--- src/rtl/yutorina_bus_master_pkg.sv ---
// rtl/yutorina_bus_master_pkg.sv - shared encodings for the yutorina bus master
//
// Purpose: FSM state encoding, transfer direction codes, active-low
// enable levels and the default ready timeout used by the bus master.
// Ports: none (package).

package yutorina_bus_master_pkg;

    typedef enum logic [1:0] {
        ST_IDLE   = 2'd0,
        ST_REQ    = 2'd1,
        ST_ACCESS = 2'd2
    } state_e;

    localparam logic READ  = 1'b1;
    localparam logic WRITE = 1'b0;

    // Bus strobes are active-low.
    localparam logic ENABLE_  = 1'b0;
    localparam logic DISABLE_ = 1'b1;

    localparam int DEFAULT_TIMEOUT = 64;

endpackage

--- src/rtl/yutorina_bus_master_if.sv ---
// rtl/yutorina_bus_master_if.sv - yutorina shared bus signal bundle
//
// Purpose: groups the arbiter handshake and the slave access signals.
// Signals:
//   bus_req_    master -> arbiter  bus request, active-low
//   bus_grnt_   arbiter -> master  bus grant, active-low
//   bus_as_     master -> slave    address strobe, active-low
//   bus_rw      master -> slave    1 = read, 0 = write
//   bus_addr    master -> slave    word address
//   bus_wr_data master -> slave    write data
//   bus_rd_data slave -> master    read data
//   bus_rdy_    slave -> master    ready, active-low

interface yutorina_bus_master_if #(
    parameter int ADDR_W = 30,
    parameter int DATA_W = 32
) ();

    logic              bus_req_;
    logic              bus_grnt_;
    logic              bus_as_;
    logic              bus_rw;
    logic [ADDR_W-1:0] bus_addr;
    logic [DATA_W-1:0] bus_wr_data;
    logic [DATA_W-1:0] bus_rd_data;
    logic              bus_rdy_;

    modport master (
        output bus_req_,
        output bus_as_,
        output bus_rw,
        output bus_addr,
        output bus_wr_data,
        input  bus_grnt_,
        input  bus_rd_data,
        input  bus_rdy_
    );

    modport slave (
        input  bus_req_,
        input  bus_as_,
        input  bus_rw,
        input  bus_addr,
        input  bus_wr_data,
        output bus_grnt_,
        output bus_rd_data,
        output bus_rdy_
    );

endinterface

--- src/rtl/yutorina_bus_master.sv ---
// rtl/yutorina_bus_master.sv - single-transfer initiator on the yutorina bus
//
// Purpose: accepts one read/write request from the CPU side, obtains bus
// ownership from the arbiter, strobes the slave and waits for its ready,
// aborting with an error after TIMEOUT access cycles.
// Ports:
//   clk, rst          clock, synchronous active-high reset
//   cpu_req_i         transfer request (sampled only when idle)
//   cpu_rw_i          1 = read, 0 = write
//   cpu_addr_i        word address
//   cpu_wr_data_i     write data
//   cpu_rd_data_o     read result, valid with cpu_done_o and held after
//   cpu_busy_o        transfer in progress
//   cpu_done_o        one-cycle completion pulse
//   cpu_err_o         one-cycle timeout pulse, coincident with cpu_done_o
//   bus               yutorina bus, master view

module yutorina_bus_master
    import yutorina_bus_master_pkg::*;
#(
    parameter int ADDR_W  = 30,
    parameter int DATA_W  = 32,
    parameter int TIMEOUT = DEFAULT_TIMEOUT,
    parameter int CNT_W   = 7
) (
    input  logic                     clk,
    input  logic                     rst,
    input  logic                     cpu_req_i,
    input  logic                     cpu_rw_i,
    input  logic [ADDR_W-1:0]        cpu_addr_i,
    input  logic [DATA_W-1:0]        cpu_wr_data_i,
    output logic [DATA_W-1:0]        cpu_rd_data_o,
    output logic                     cpu_busy_o,
    output logic                     cpu_done_o,
    output logic                     cpu_err_o,
    yutorina_bus_master_if.master    bus
);

    localparam logic [CNT_W-1:0] TIMEOUT_C = CNT_W'(TIMEOUT);
    localparam logic [CNT_W-1:0] CNT_ONE   = CNT_W'(1);
    localparam logic [CNT_W-1:0] CNT_TWO   = CNT_W'(2);

    state_e            state_q;
    logic [CNT_W-1:0]  cnt_q;
    logic [CNT_W-1:0]  cnt_d;
    logic              bus_req_q;
    logic              bus_as_q;
    logic              bus_rw_q;
    logic [ADDR_W-1:0] bus_addr_q;
    logic [DATA_W-1:0] bus_wr_data_q;
    logic [DATA_W-1:0] cpu_rd_data_q;
    logic              cpu_busy_q;
    logic              cpu_done_q;
    logic              cpu_err_q;
    logic              rdy_ok;
    logic              timeout_hit;

    // Saturating increment: the counter must never wrap back into the
    // "first access cycle" window where ready is ignored.
    assign cnt_d = (cnt_q == '1) ? cnt_q : cnt_q + 1'b1;

    // Ready seen on the first access cycle may be a registered slave still
    // answering the previous transfer, so it only counts from cycle 2 on.
    assign rdy_ok      = (bus.bus_rdy_ == ENABLE_) && (cnt_q >= CNT_TWO);
    assign timeout_hit = (cnt_q == TIMEOUT_C);

    always_ff @(posedge clk) begin
        if (rst) begin
            state_q       <= ST_IDLE;
            cnt_q         <= '0;
            bus_req_q     <= DISABLE_;
            bus_as_q      <= DISABLE_;
            bus_rw_q      <= READ;
            bus_addr_q    <= '0;
            bus_wr_data_q <= '0;
            cpu_rd_data_q <= '0;
            cpu_busy_q    <= 1'b0;
            cpu_done_q    <= 1'b0;
            cpu_err_q     <= 1'b0;
        end else begin
            cpu_done_q <= 1'b0;
            cpu_err_q  <= 1'b0;
            case (state_q)
                ST_IDLE: begin
                    if (cpu_req_i) begin
                        state_q       <= ST_REQ;
                        bus_req_q     <= ENABLE_;
                        cpu_busy_q    <= 1'b1;
                        bus_rw_q      <= cpu_rw_i;
                        bus_addr_q    <= cpu_addr_i;
                        bus_wr_data_q <= cpu_wr_data_i;
                    end
                end
                ST_REQ: begin
                    // No timeout while waiting for the arbiter.
                    if (bus.bus_grnt_ == ENABLE_) begin
                        state_q  <= ST_ACCESS;
                        bus_as_q <= ENABLE_;
                        cnt_q    <= CNT_ONE;
                    end
                end
                ST_ACCESS: begin
                    if (rdy_ok) begin
                        state_q    <= ST_IDLE;
                        bus_as_q   <= DISABLE_;
                        bus_req_q  <= DISABLE_;
                        cpu_busy_q <= 1'b0;
                        cpu_done_q <= 1'b1;
                        cnt_q      <= '0;
                        if (bus_rw_q != WRITE) begin
                            cpu_rd_data_q <= bus.bus_rd_data;
                        end
                    end else if (timeout_hit) begin
                        state_q       <= ST_IDLE;
                        bus_as_q      <= DISABLE_;
                        bus_req_q     <= DISABLE_;
                        cpu_busy_q    <= 1'b0;
                        cpu_done_q    <= 1'b1;
                        cpu_err_q     <= 1'b1;
                        cpu_rd_data_q <= '0;
                        cnt_q         <= '0;
                    end else begin
                        cnt_q <= cnt_d;
                    end
                end
                default: begin
                    state_q <= ST_IDLE;
                end
            endcase
        end
    end

    assign bus.bus_req_    = bus_req_q;
    assign bus.bus_as_     = bus_as_q;
    assign bus.bus_rw      = bus_rw_q;
    assign bus.bus_addr    = bus_addr_q;
    assign bus.bus_wr_data = bus_wr_data_q;

    assign cpu_rd_data_o = cpu_rd_data_q;
    assign cpu_busy_o    = cpu_busy_q;
    assign cpu_done_o    = cpu_done_q;
    assign cpu_err_o     = cpu_err_q;

endmodule

--- src/flat_wrapper.sv ---
// flat-port wrapper written by rule: the top's interface ports become plain ports
module yutorina_bus_master_flat import yutorina_bus_master_pkg::*;
#(
    parameter int ADDR_W  = 30,
    parameter int DATA_W  = 32,
    parameter int TIMEOUT = DEFAULT_TIMEOUT,
    parameter int CNT_W   = 7
)
  (clk, rst, cpu_req_i, cpu_rw_i, cpu_addr_i, cpu_wr_data_i, cpu_rd_data_o, cpu_busy_o, cpu_done_o, cpu_err_o, bus_bus_req_, bus_bus_as_, bus_bus_rw, bus_bus_addr, bus_bus_wr_data, bus_bus_grnt_, bus_bus_rd_data, bus_bus_rdy_);
  yutorina_bus_master_if #(.ADDR_W(ADDR_W), .DATA_W(DATA_W)) bus_i ();
  input  logic clk;
  input  logic rst;
  input  logic cpu_req_i;
  input  logic cpu_rw_i;
  input  logic [ADDR_W-1:0] cpu_addr_i;
  input  logic [DATA_W-1:0] cpu_wr_data_i;
  output logic [DATA_W-1:0] cpu_rd_data_o;
  output logic cpu_busy_o;
  output logic cpu_done_o;
  output logic cpu_err_o;
  output wire logic [$bits(bus_i.bus_req_)-1:0] bus_bus_req_;
  output wire logic [$bits(bus_i.bus_as_)-1:0] bus_bus_as_;
  output wire logic [$bits(bus_i.bus_rw)-1:0] bus_bus_rw;
  output wire logic [$bits(bus_i.bus_addr)-1:0] bus_bus_addr;
  output wire logic [$bits(bus_i.bus_wr_data)-1:0] bus_bus_wr_data;
  input wire logic [$bits(bus_i.bus_grnt_)-1:0] bus_bus_grnt_;
  input wire logic [$bits(bus_i.bus_rd_data)-1:0] bus_bus_rd_data;
  input wire logic [$bits(bus_i.bus_rdy_)-1:0] bus_bus_rdy_;
  assign bus_bus_req_ = bus_i.bus_req_;
  assign bus_bus_as_ = bus_i.bus_as_;
  assign bus_bus_rw = bus_i.bus_rw;
  assign bus_bus_addr = bus_i.bus_addr;
  assign bus_bus_wr_data = bus_i.bus_wr_data;
  assign bus_i.bus_grnt_ = bus_bus_grnt_;
  assign bus_i.bus_rd_data = bus_bus_rd_data;
  assign bus_i.bus_rdy_ = bus_bus_rdy_;
  yutorina_bus_master #(.ADDR_W(ADDR_W), .DATA_W(DATA_W), .TIMEOUT(TIMEOUT), .CNT_W(CNT_W)) u_core (.clk(clk), .rst(rst), .cpu_req_i(cpu_req_i), .cpu_rw_i(cpu_rw_i), .cpu_addr_i(cpu_addr_i), .cpu_wr_data_i(cpu_wr_data_i), .cpu_rd_data_o(cpu_rd_data_o), .cpu_busy_o(cpu_busy_o), .cpu_done_o(cpu_done_o), .cpu_err_o(cpu_err_o), .bus(bus_i));
endmodule
--- config.mk ---
export PLATFORM = asap7
export DESIGN_NAME = yutorina_bus_master_flat
export DESIGN_NICKNAME = d
export VERILOG_FILES = /design/src/rtl/yutorina_bus_master_pkg.sv /design/src/rtl/yutorina_bus_master_if.sv /design/src/rtl/yutorina_bus_master.sv /design/src/flat_wrapper.sv
export SDC_FILE = /design/constraint.sdc
export NUM_CORES = 1
export LEC_CHECK = 0
export BUFFER_PORTS_ARGS = -buffer_cell BUFx2_ASAP7_75t_R
export CAP_MARGIN = 0
export CORE_MARGIN = 0.75
export CORE_UTILIZATION = 50
export CORNER = TC
export CTS_CLUSTER_DIAMETER = 30
export DETAILED_ROUTE_END_ITERATION = 10
export PLACE_DENSITY = 0.81
export SLEW_MARGIN = 20
export SYNTH_ARGS = -nofsm -noshare
export SYNTH_HDL_FRONTEND = slang
export SYNTH_SLANG_ARGS = --single-unit
--- constraint.sdc ---
# times in ps, capacitances in fF
create_clock -name clk -period 328 [get_ports clk]
set_clock_uncertainty 10 [all_clocks]
set_input_delay 32.8 -clock clk [delete_from_list [all_inputs] [get_ports clk]]
set_output_delay 32.8 -clock clk [all_outputs]
set_load 5 [all_outputs]
# After elaboration in Yosys (flattened, before gate mapping)
# Index checks and enable logic that the tools add are counted.
[word_totals]
regBits = 109
in_bits = 100
output_inout_bits = 100
elab_cells = 62
[op_classes]
add_sub_neg = 1
n_lt_le_gt_ge = 1
eq_ne = 9
mux = 25
bitwise_logic = 2
reduce_logical = 13
[ops]
columns = ["op", "count"]
rows = [
  ["$mux W32", 3],
  ["$mux W7", 4],
  ["$reduce_and A3 Y1", 5],
  ["$eq A7 B7 Y1 const B", 2],
  ["$pmux W7 S2", 1],
  ["$mux W1", 9],
  ["$mux W2", 4],
  ["$add A7 B1 Y7 const B", 1],
  ["$ge A7 B2 Y1 const B", 1],
  ["$pmux W1 S2", 3],
  ["$pmux W2 S3", 1],
  ["$reduce_bool A2 Y1", 3],
  ["$ne A2 B2 Y1 const B", 2],
  ["$ne A4 B2 Y1 const B", 1],
  ["$ne A3 B1 Y1 const B", 1],
  ["$reduce_or A3 Y1", 1],
  ["$eq A2 B1 Y1 const B", 1],
  ["$eq A2 B2 Y1 const B", 1],
  ["$logic_not A2 Y1", 1],
  ["$ne A2 B1 Y1 const B", 1],
  ["$not A1 Y1", 2],
  ["$reduce_and A2 Y1", 1],
  ["$reduce_or A2 Y1", 1],
  ["$logic_and A1 B1 Y1", 1],
]

# Longest topological paths before layout
# Gate-level depths: netlist (run 1).
[depth]
ltp_word = 5
ltp_mapped = 7
mapped_depth_nobuf = 5

# Least setup slack after synthesis (run 1)
# Ideal clock, no wire load.
[synth_timing]
path_kind = "register to register"
startpoint = "reg u_core.cnt_q[3]"
endpoint = "reg u_core.cpu_rd_data_q[10] (netlist: u_core.cpu_rd_data_o[10])"
setup_ps = 17.5
t_arrival_ps = 251.8
required_ps = 300.5
setup_slack_ps = 48.7
path_stages_with_launch = 7
n_path_buf = 1
period_less_slack_ps = 279.3
path_cell_list = "DFFHQNx1 -> AND5x2 -> AND3x4 -> AO32x2 -> BUFx6f -> AND3x1 -> AO21x2"
[synth_via]
elab_chain_len = 4
word_cells_on_any_way = 7
classes_between = "order compare: 1; eq/ne: 2; mux: 1; reduce/logical: 3"
[synth_rtl]
columns = ["item", "line", "source"]
rows = [
  ["from (decl)", "yutorina_bus_master.sv:44", "logic [CNT_W-1:0] cnt_q;"],
  ["from (signal assigned)", "yutorina_bus_master.sv:123", "cnt_q <= cnt_d;"],
  ["$ge A7 B2 Y1", "yutorina_bus_master.sv:64", "assign rdy_ok = (bus.bus_rdy_ == ENABLE_) && (cnt_q >= CNT_TWO);"],
  ["$logic_and A1 B1 Y1", "yutorina_bus_master.sv:64", ""],
  ["$ne A2 B1 Y1 (no source line) / $reduce_bool A2 Y1 (equally long branches)", "--", ""],
  ["$reduce_and A3 Y1 (no source line)", "--", ""],
  ["to (signal assigned)", "yutorina_bus_master.sv:111", "cpu_rd_data_q <= bus.bus_rd_data;"],
  ["to (decl)", "yutorina_bus_master.sv:51", "logic [DATA_W-1:0] cpu_rd_data_q;"],
]
# Parallel ways exist; a longest one is shown, timed or not.
# A chain may end at the register's enable or synchronous reset.

# Worst setup path after layout (run 1)
[layout_timing]
startpoint = "reg u_core.cnt_q[3]"
endpoint = "reg u_core.cpu_rd_data_q[21] (netlist: u_core.cpu_rd_data_o[21])"
# The elaborated chain is that of the path after synthesis.

==> impl_metrics.py, run 1 <==
metrics = {
    "critical_path": {
        "crit_required_ps": 373,
        "arrival_time_worst_endpoint_ps": 349,
        "startpoint": "u_core.cnt_q[3]",
        "timing.critical_path.to_type": "flip-flop",
        "length_in_cells_of_the_worst_reg_to_reg_path": 6,
        "kind_of_launch_point_of_the_worst_setup_path": "flip-flop",
        "crit_fanout": 32,
        "timing_worst_setup_path_type": "reg -> reg",
        "reg2reg_from": "u_core.cnt_q[3]",
    },
    "finish": {
        "finalInstanceArea_um2": 97.3,
        "multi_input_area_um2": 28.2,
        "final_net_count": 992,
        "number_of_inserted_filler_cells_in_the_final_layout": 538,
        "sequential_cell_area_um2": 31.8,
        "area_growth_syn_to_layout_pct": 43.5,
        "utilization": 0.739,
        "antenna_cells_inserted": 0,
        "drive_gt1_frac": 0.639,
    },
    "power": {
        "powerDensity_nw_per_um2": 9190,
        "irDropWorstVdd_v": 0.00437,
        "leakagePower_uw": 0.0915,
    },
    "min_path": {
        "holdCritStartpoint": "bus_bus_rd_data[2]",
        "worst_hold_path_type": "in -> reg",
        "hold_path_depth": 4,
    },
    "synthesis": {
        "yosys_warnings": 1,
        "syn_inst": 537,
        "synth_sequential_area_ratio": 0.469,
        "post_synth_instance_area_um2": 67.8,
        "postSynthNetCount": 637,
        "synthDistinctLibCells": 30,
        "ys_ff_latch": 109,
        "postSynthAreaPerCell_um2": 0.126,
    },
    "die": {
        "start_util": 0.515,
        "fp-row-count": 42,
        "die_height_um": 13.1,
        "horizontal_extent_of_the_die_um": 13.1,
        "core-area_um2": 132,
        "num_io_pins": 200,
        "floorplan.die_area_um2": 173,
    },
    "clock_tree": {
        "max_h_tree_level": 3,
        "cts_tree": "built",
        "ctsResizeCount": 0,
        "number_of_clock_buffers_inserted_by_tritoncts": 9,
        "cts_setup_buffers": 0,
        "path_clk_slew_ps": 31,
        "tritoncts_num_sinks": 109,
        "clock_path_buffers": 2,
        "worst_skew_pair.late_latency_ps": 67,
        "clk_root_buffer_cell": "BUFx4_ASAP7_75t_R",
    },
    "timing": {
        "period_needed_ps": 305,
        "setup_repair_after_global_routing_missed_its_margin": "false",
        "maxSlewHeadroom": 0.558,
        "fmaxAchievable_mhz": 3280,
        "fin_setup_tns_ps": 0,
        "max_slew.worst_pin.slew_ps": 141,
        "maxSlewViolCount": 0,
        "report.final.hold_viol_count": 0,
        "final-setup-viol-count": 0,
        "layout_worst_path_cycle_share": 0.928,
    },
    "detailed_routing": {
        "viasPerCell": 6.27,
        "detail_route.drc_violations": 0,
        "finalWirelength_um": 1760,
        "routed-via-count": 6147,
        "routedWlPerCell_um": 1.80,
        "drt-initial-drc-count": 102,
        "antenna_viol_nets_final": 0,
        "drtPass1Iterations": 4,
    },
    "place": {
        "placed_cell_area_um2": 82.8,
        "port_buffers": 199,
        "dp_hpwl_um": 1040,
        "gp_routability_congestion": 0.564,
    },
    "global_route": {
        "vias_in_the_first_global_route": 5732,
        "total_grt_usage": 0.114,
        "maximum_number_of_pins_on_one_net_before_global_route_repair": 69,
        "grt-ovfl-total": 0,
        "first_pass_grt_wire_length_um": 2610,
    },
    "job": {
        "number_of_max_cap_violations": 0,
    },
    "status": {
        "run_status": "complete, no violations",
    },
}
## worst max-delay path, cell delays in order (launching register included)
cell	delay, ps
DFFHQNx1_ASAP7_75t_R	72
AND5x2_ASAP7_75t_R	56
AND3x4_ASAP7_75t_R	36
AO32x2_ASAP7_75t_R	31
BUFx6f_ASAP7_75t_R	27
AND3x1_ASAP7_75t_R	32
AO21x2_ASAP7_75t_R	18
## state kept, by name, indices dropped and copies added (netlist names)
register and flops:
u_core.cpu_done_o 1, u_core.bus.bus_as_ 1, u_core.bus.bus_rw 1, u_core.bus.bus_req_ 1, u_core.cnt_q 7, u_core.state_q 2
u_core.cpu_busy_o 1, u_core.bus.bus_addr 30, u_core.cpu_rd_data_o 32, u_core.cpu_err_o 1, u_core.bus.bus_wr_data 32
## per-layer routing
layer | share of wire | up-vias | global-route usage | wire [um]
M1 | - | 2431 | - | -
M7 | 0 | - | 0 | 0
M5 | 0.052 | 0 | 0.0366 | 92
M3 | 0.48 | 487 | 0.223 | 846
M4 | 0.11 | 98 | 0.0397 | 193
M2 | 0.36 | 3131 | 0.256 | 629
M6 | 0 | 0 | 0 | 0
## cell usage in the layout, fill, tap and decap left out, drive strengths merged, types with 2 or more instances in the layout
| master | count |
|---|---|
| AND5 | 2 |
| OAI21 | 5 |
| AO32 | 2 |
| OR2 | 68 |
| AOI21 | 3 |
| NOR2 | 35 |
| AND3 | 40 |
| OA21 | 3 |
| OR4 | 2 |
| BUF | 392 |
| OA211 | 66 |
| NAND2 | 4 |
| OR3 | 3 |
| AO21 | 39 |
| AND2 | 5 |
| INV | 113 |
| DFFHQN | 109 |
## timing repair
action | 4_1_cts | 5_1_grt
hold buffers | 131 | 41
hold endpoints to repair | 98 | 41
setup endpoints to repair | 0 | 0
## worst paths after layout
check                           slack [ps]                        to
worst min-delay path                     3   u_core.cpu_rd_data_o[2]
worst max-delay path                    23  u_core.cpu_rd_data_o[21]
worst min register to register          49         u_core.state_q[0]
worst max register to register          23  u_core.cpu_rd_data_o[21]
## cells by family after synthesis
group,count (synthesis),synth area share
XOR/XNOR,1,0.00236
AO/OA/AOI/OAI,120,0.197
buffers and inverters,145,0.116
AND/OR/NAND/NOR,162,0.216
flip-flops,109,0.469
## area by class of cell
type                    count  share of cell area
multi-input cells         283               0.290
repair buffers            381               0.290
inverters                 108              0.0485
clock buffers              11              0.0151
clock inverters             5             0.00494
well taps                  84              0.0252
flip-flops and latches    109               0.327
## per-stage QoR
step	instances	total power [uW]	setup WS (ps)	hold slack (ps)
global route	981	914	16.3	-0.253
detailed placement	793	641	32.4	50.2
finish	981	894	23.5	2.59
global placement	793	638	39.3	49.1
floorplan	537	588	48.7	41.3
CTS	940	883	30.8	0.00387
## Yosys cell counts
| cell type | number | area (um^2) |
|---|---|---|
| AO21x1_ASAP7_75t_R | 9 | 0.787 |
| NAND2x1_ASAP7_75t_R | 4 | 0.350 |
| AOI21x1_ASAP7_75t_R | 3 | 0.350 |
| AND5x1_ASAP7_75t_R | 1 | 0.117 |
| BUFx5_ASAP7_75t_R | 3 | 0.350 |
| OR3x1_ASAP7_75t_R | 3 | 0.262 |
| INVx1_ASAP7_75t_R | 108 | 4.72 |
| AND3x1_ASAP7_75t_R | 39 | 3.41 |
| BUFx6f_ASAP7_75t_R | 4 | 0.583 |
| NOR2x1_ASAP7_75t_R | 35 | 3.06 |
| NAND3x1_ASAP7_75t_R | 1 | 0.160 |
| AND5x2_ASAP7_75t_R | 1 | 0.292 |
| AO221x1_ASAP7_75t_R | 1 | 0.146 |
| OAI21x1_ASAP7_75t_R | 5 | 0.583 |
| AO32x1_ASAP7_75t_R | 1 | 0.117 |
| AO21x2_ASAP7_75t_R | 30 | 3.06 |
| AND4x1_ASAP7_75t_R | 1 | 0.102 |
| DFFHQNx1_ASAP7_75t_R | 109 | 31.8 |
| XNOR2x2_ASAP7_75t_R | 1 | 0.160 |
| OA211x2_ASAP7_75t_R | 66 | 7.70 |
| BUFx3_ASAP7_75t_R | 1 | 0.0875 |
| AND3x4_ASAP7_75t_R | 1 | 0.204 |
| BUFx2_ASAP7_75t_R | 29 | 2.11 |
| OR4x1_ASAP7_75t_R | 2 | 0.204 |
| AO32x2_ASAP7_75t_R | 1 | 0.131 |
| OR5x1_ASAP7_75t_R | 1 | 0.117 |
| OR2x2_ASAP7_75t_R | 68 | 5.95 |
| OA21x2_ASAP7_75t_R | 3 | 0.306 |
| AND2x2_ASAP7_75t_R | 5 | 0.437 |
| AOI211x1_ASAP7_75t_R | 1 | 0.175 |
## report_power, final
group | internal (uW) | leakage [uW] | switching (uW)
Combinational | 119 | 0.0647 | 114
Sequential | 422 | 0.0244 | 8.27
Clock | 94.6 | 0.00252 | 135
No activity file was read; power rests on OpenSTA's default activity.
==> run 2, diff against run 1 <==
Settings changed: CORE_UTILIZATION 50 to 51, PLACE_DENSITY 0.81 to 0.82.
==> impl_metrics.py, run 2 (synthesis results as in run 1) <==
metrics = {
    "status": {
        "run_status": "complete, no violations",
    },
    "critical_path": {
        "reg2reg_from": "u_core.cnt_q[1]",
        "kind_of_launch_point_of_the_worst_setup_path": "flip-flop",
        "arrival_time_worst_endpoint_ps": 347,
        "crit_fanout": 32,
        "length_in_cells_of_the_worst_reg_to_reg_path": 5,
        "timing_worst_setup_path_type": "reg -> reg",
        "crit_required_ps": 373,
        "regToRegEndpoint": "u_core.cpu_rd_data_o[28]",
        "timing.critical_path.to_type": "flip-flop",
        "reg2reg_slack_ps": 27,
    },
    "power": {
        "powerDensity_nw_per_um2": 9260,
        "leakagePower_uw": 0.0911,
        "irDropWorstVdd_v": 0.00440,
    },
    "min_path": {
        "hold_path_sink": "u_core.cpu_rd_data_o[7]",
        "worst_hold_path_type": "in -> reg",
        "hold_path_depth": 4,
        "holdCritStartpoint": "bus_bus_rd_data[7]",
    },
    "place": {
        "dp_hpwl_um": 1020,
        "gp_routability_congestion": 0.550,
        "port_buffers": 199,
    },
    "timing": {
        "final-setup-viol-count": 0,
        "fin_setup_tns_ps": 0,
        "report.final.hold_viol_count": 0,
        "maxSlewViolCount": 0,
        "maxSlewHeadroom": 0.561,
        "layout_worst_path_cycle_share": 0.919,
        "max_slew.worst_pin.slew_ps": 141,
        "fmaxAchievable_mhz": 3320,
        "setup_repair_after_global_routing_missed_its_margin": "false",
        "period_needed_ps": 301,
    },
    "clock_tree": {
        "cts_tree": "built",
        "path_clk_slew_ps": 28,
        "cts_setup_buffers": 0,
        "ctsResizeCount": 0,
        "number_of_clock_buffers_inserted_by_tritoncts": 9,
        "worst_skew_pair.late_latency_ps": 66,
        "clk_root_buffer_cell": "BUFx4_ASAP7_75t_R",
        "clock_path_buffers": 2,
        "max_h_tree_level": 3,
        "tritoncts_num_sinks": 109,
    },
    "detailed_routing": {
        "highest_routed_metal_layer": "M5",
        "detail_route.wirelength.m2_um": 602,
        "drtPass1Iterations": 3,
        "routed-via-count": 6197,
        "antenna_viol_nets_final": 0,
        "routedWlPerCell_um": 1.84,
        "route.m3.wl_um": 857,
        "detail_route.drc_violations": 0,
        "finalWirelength_um": 1790,
        "wl_m4_um": 235,
        "drt-initial-drc-count": 90,
        "viasPerCell": 6.36,
    },
    "global_route": {
        "grt-ovfl-total": 0,
        "maximum_number_of_pins_on_one_net_before_global_route_repair": 66,
        "total_grt_usage": 0.120,
        "vias_in_the_first_global_route": 5783,
        "first_pass_grt_wire_length_um": 2620,
    },
    "finish": {
        "multi_input_area_um2": 28.2,
        "drive_gt1_frac": 0.636,
        "most_common_cell_after_layout_fill_and_taps_aside": "BUFx2_ASAP7_75t_R",
        "mostFrequentLayoutCells": "BUFx2_ASAP7_75t_R (368), DFFHQNx1_ASAP7_75t_R (109), INVx1_ASAP7_75t_R (108)",
        "utilization": 0.743,
        "number_of_inserted_filler_cells_in_the_final_layout": 509,
        "antenna_cells_inserted": 0,
        "area_growth_syn_to_layout_pct": 42.9,
        "sequential_cell_area_um2": 31.8,
        "final_net_count": 988,
    },
    "die": {
        "num_io_pins": 200,
        "core-area_um2": 130,
        "start_util": 0.520,
        "floorplan.die_area_um2": 170,
        "horizontal_extent_of_the_die_um": 13.0,
        "die_height_um": 13.0,
        "fp-row-count": 42,
    },
    "job": {
        "number_of_max_cap_violations": 0,
    },
}
-- run 2: cell types whose count changed in the layout (fill, tap and decap cells not counted), sizes merged --
cell	before	now
BUF	392	389
INV	113	110
-- run 2: critical path, cell delays in order (launching register included) --
cell	delay [ps]
DFFHQNx1_ASAP7_75t_R	73
AND5x2_ASAP7_75t_R	42
AOI21x1_ASAP7_75t_R	33
AND2x2_ASAP7_75t_R	72
AND3x1_ASAP7_75t_R	37
AO21x2_ASAP7_75t_R	18
-- run 2: final cells by class --
type	count	area share
clock buffers	12	0.0182
clock inverters	2	0.00150
inverters	108	0.0488
multi-input cells	283	0.291
flip-flops and latches	109	0.328
well taps	84	0.0253
repair buffers	377	0.287
-- run 2: through the flow --
stage	hold slack (ps)	area [um^2]	setup slack, ps	total power, uW	cells
after floorplan	41.3	67.8	48.7	588	537
after global placement	49.1	82.7	39.1	638	792
after detailed placement	48.5	82.7	31.1	640	792
after CTS	0.0108	93.8	31.2	883	933
after global routing	0.276	96.9	16.8	917	975
final	3.75	96.9	26.6	897	975
-- run 2: timing repair --
item | CTS | global route
hold buffers | 127 | 42
endpoints found under the setup margin | 0 | 0
endpoints found under the hold margin | 98 | 42
-- run 2: routing by layer --
metal / vias up / global-route usage
M6: 0 / 0
M2: 3129 / 0.267
M3: 532 / 0.232
M5: 0 / 0.0429
M7: - / 0
M1: 2421 / -
M4: 115 / 0.0474
-- run 2: worst max-delay path by stage --
stage	startpoint	endpoint	slack [ps]	depth (start not counted)
floorplan	u_core.cnt_q[3]	u_core.cpu_rd_data_o[10]	49	6
global placement	u_core.cnt_q[3]	u_core.cpu_rd_data_o[4]	39	6
detailed placement	u_core.cnt_q[1]	u_core.cpu_rd_data_o[11]	31	6
CTS	u_core.cnt_q[1]	u_core.cpu_rd_data_o[11]	31	6
global route	u_core.cnt_q[1]	u_core.cpu_rd_data_o[28]	17	5
finish	u_core.cnt_q[1]	u_core.cpu_rd_data_o[28]	27	5
-- run 2: power breakdown --
group | internal, uW | switching, uW
Combinational | 118 | 115
Clock | 108 | 125
Sequential | 422 | 8.48
Total | 648 | 248
==> run 3, diff against run 2 <==
Settings changed: ABC_AREA from default to 1, PLACE_DENSITY 0.82 to 0.81.
==> impl_metrics.py, run 3 <==
metrics = {
    "status": {
        "run_status": "complete, no violations",
    },
    "finish": {
        "most_common_cell_after_layout_fill_and_taps_aside": "BUFx2_ASAP7_75t_R",
        "utilization": 0.707,
        "finalInstanceArea_um2": 105,
        "drive_gt1_frac": 0.636,
        "number_of_inserted_filler_cells_in_the_final_layout": 648,
        "antenna_cells_inserted": 0,
        "final_net_count": 1025,
        "mostFrequentLayoutCells": "BUFx2_ASAP7_75t_R (359), OA21x2_ASAP7_75t_R (125), INVx1_ASAP7_75t_R (112)",
        "area_growth_syn_to_layout_pct": 36.8,
    },
    "power": {
        "irDropWorstVdd_v": 0.00353,
        "leakagePower_uw": 0.100,
        "powerDensity_nw_per_um2": 9230,
        "seq_power_share": 0.452,
        "p_sw_frac": 0.277,
        "fin_total_pwr_uw": 967,
        "internal_power_uw": 699,
        "power_frac_clock": 0.293,
        "p_sw_uw": 268,
        "combinationalPowerShare": 0.255,
    },
    "detailed_routing": {
        "routedWlPerCell_um": 1.76,
        "finalWirelength_um": 1790,
        "detail_route.drc_violations": 0,
        "viasPerCell": 6.27,
        "drtPass1Iterations": 4,
        "antenna_viol_nets_final": 0,
        "routed-via-count": 6378,
        "drt-initial-drc-count": 75,
    },
    "synthesis": {
        "yosys_warnings": 1,
        "synthDistinctLibCells": 28,
        "postSynthAreaPerCell_um2": 0.131,
        "most_area_consuming_cells_after_synthesis": "DFFHQNx1_ASAP7_75t_R (41%), OA21x2_ASAP7_75t_R (17%), INVx1_ASAP7_75t_R (6.5%)",
        "dominant_cell_type_by_area_after_synthesis": "DFFHQNx1_ASAP7_75t_R",
        "ys_async_sr_fraction": 0,
        "synth_flop_cell": "DFFHQNx1_ASAP7_75t_R",
        "ys_ff_latch": 109,
        "synth_top_cells_by_count": "OA21x2_ASAP7_75t_R (125), INVx1_ASAP7_75t_R (114), DFFHQNx1_ASAP7_75t_R (109), AOI21x1_ASAP7_75t_R (41), OAI21x1_ASAP7_75t_R (38)",
        "postSynthNetCount": 684,
        "synth.most_common_cell": "OA21x2_ASAP7_75t_R",
        "top_cell_type_s_share_of_synthesized_area": 0.415,
        "synth_sequential_area_ratio": 0.415,
        "post_synth_instance_area_um2": 76.6,
        "syn_inst": 584,
    },
    "min_path": {
        "worst_hold_path_type": "in -> reg",
        "hold_path_depth": 4,
    },
    "timing": {
        "fmaxAchievable_mhz": 3200,
        "period_needed_ps": 312,
        "final-setup-viol-count": 0,
        "report.final.hold_viol_count": 0,
        "max_slew.worst_pin.slew_ps": 171,
        "layout_worst_path_cycle_share": 0.952,
        "fin_setup_tns_ps": 0,
        "maxSlewViolCount": 0,
        "maxSlewHeadroom": 0.464,
        "setup_repair_after_global_routing_missed_its_margin": "false",
    },
    "place": {
        "gp_routability_congestion": 0.571,
        "dp_hpwl_um": 1150,
        "port_buffers": 199,
        "placed_cell_area_um2": 90.7,
    },
    "clock_tree": {
        "path_clk_slew_ps": 30,
        "clk_root_buffer_cell": "BUFx4_ASAP7_75t_R",
        "cts_tree": "built",
        "worst_skew_pair.late_latency_ps": 66,
        "max_h_tree_level": 3,
        "tritoncts_num_sinks": 109,
        "number_of_clock_buffers_inserted_by_tritoncts": 9,
        "cts_setup_buffers": 0,
        "ctsResizeCount": 0,
        "clock_path_buffers": 2,
    },
    "global_route": {
        "total_grt_usage": 0.117,
        "first_pass_grt_wire_length_um": 2910,
        "maximum_number_of_pins_on_one_net_before_global_route_repair": 57,
        "grt-ovfl-total": 0,
        "vias_in_the_first_global_route": 6357,
    },
    "critical_path": {
        "crit_required_ps": 372,
        "length_in_cells_of_the_worst_reg_to_reg_path": 8,
        "timing_worst_setup_path_type": "reg -> reg",
        "crit_fanout": 28,
        "arrival_time_worst_endpoint_ps": 356,
        "kind_of_launch_point_of_the_worst_setup_path": "flip-flop",
        "timing.critical_path.to_type": "flip-flop",
    },
    "die": {
        "num_io_pins": 200,
        "floorplan.die_area_um2": 189,
        "fp-row-count": 45,
        "horizontal_extent_of_the_die_um": 13.8,
        "start_util": 0.517,
        "core-area_um2": 148,
        "die_height_um": 13.8,
    },
    "job": {
        "number_of_max_cap_violations": 0,
    },
}
-- run 3: changes by cell type in the layout (fill, tap and decap cells not counted), sizes merged, moves of 35 or more --
| cell | before | now |
|---|---|---|
| OR2 | 68 | 0 |
| AOI21 | 3 | 41 |
| OA21 | 3 | 125 |
| NAND2 | 4 | 44 |
| AND3 | 40 | 3 |
| OA211 | 66 | 1 |
| AO21 | 39 | 4 |
-- run 3: layout make-up --
cell class	instances	area [um^2]	share of cell area
inverters	115	5.07	0.0484
well taps	90	2.62	0.0250
clock buffers	14	2.51	0.0239
flip-flops and latches	109	31.8	0.303
multi-input cells	320	35.3	0.337
repair buffers	370	27.5	0.262
-- run 3: power by group through the flow --
stage	clock network, uW	registers [uW]	logic, uW
CTS	284	437	243
global placement	0	454	209
detailed placement	0	454	211
finish	283	437	247
global route	297	439	255
floorplan	0	453	157
-- run 3: layer usage --
metal	track usage	routed length, um	vias up
M6	0	0	0
M3	0.240	881	459
M5	0.0364	67	0
M1	-	-	2506
M2	0.243	625	3323
M7	0	0	-
M4	0.0491	216	90
-- run 3: cell families after synthesis --
logic type / Yosys count / share of synthesized area
compound gates: 210 / 0.295
xor+xnor: 4 / 0.00837
buf+inv: 155 / 0.124
flops: 109 / 0.415
simple gates: 106 / 0.158
-- run 3: critical path, stage by stage (launching register included) --
cell	delay, ps
DFFHQNx1_ASAP7_75t_R	75
NAND2x1_ASAP7_75t_R	26
NOR2x1_ASAP7_75t_R	16
AOI21x1_ASAP7_75t_R	22
BUFx3_ASAP7_75t_R	48
NOR2x1_ASAP7_75t_R	49
AOI21x1_ASAP7_75t_R	25
OAI21x1_ASAP7_75t_R	14
NOR2x1_ASAP7_75t_R	12
-- run 3: timing repair --
| action | in CTS | in global routing |
|---|---|---|
| hold endpoints to repair | 99 | 0 |
| hold buffers | 159 | 0 |
| endpoints found under the setup margin | 0 | 0 |
-- run 3: worst paths after layout --
check | start | to | slack, ps
worst max-delay path | u_core.cnt_q[4] | u_core.cnt_q[0] | 16
worst min-delay path | cpu_rw_i | u_core.bus.bus_rw | 8
worst max register to register | u_core.cnt_q[4] | u_core.cnt_q[0] | 16
worst min register to register | u_core.cpu_busy_o | u_core.cpu_busy_o | 42
-- run 3: per-stage QoR --
stage                     setup WS, ps  std cells  hold slack [ps]
after floorplan                   46.1        584             33.6
after global placement            19.3        845             42.0
after detailed placement          15.8        845             43.0
after CTS                         14.9       1018             5.68
after global routing              1.80       1018             3.18
final                             15.6       1018             7.62
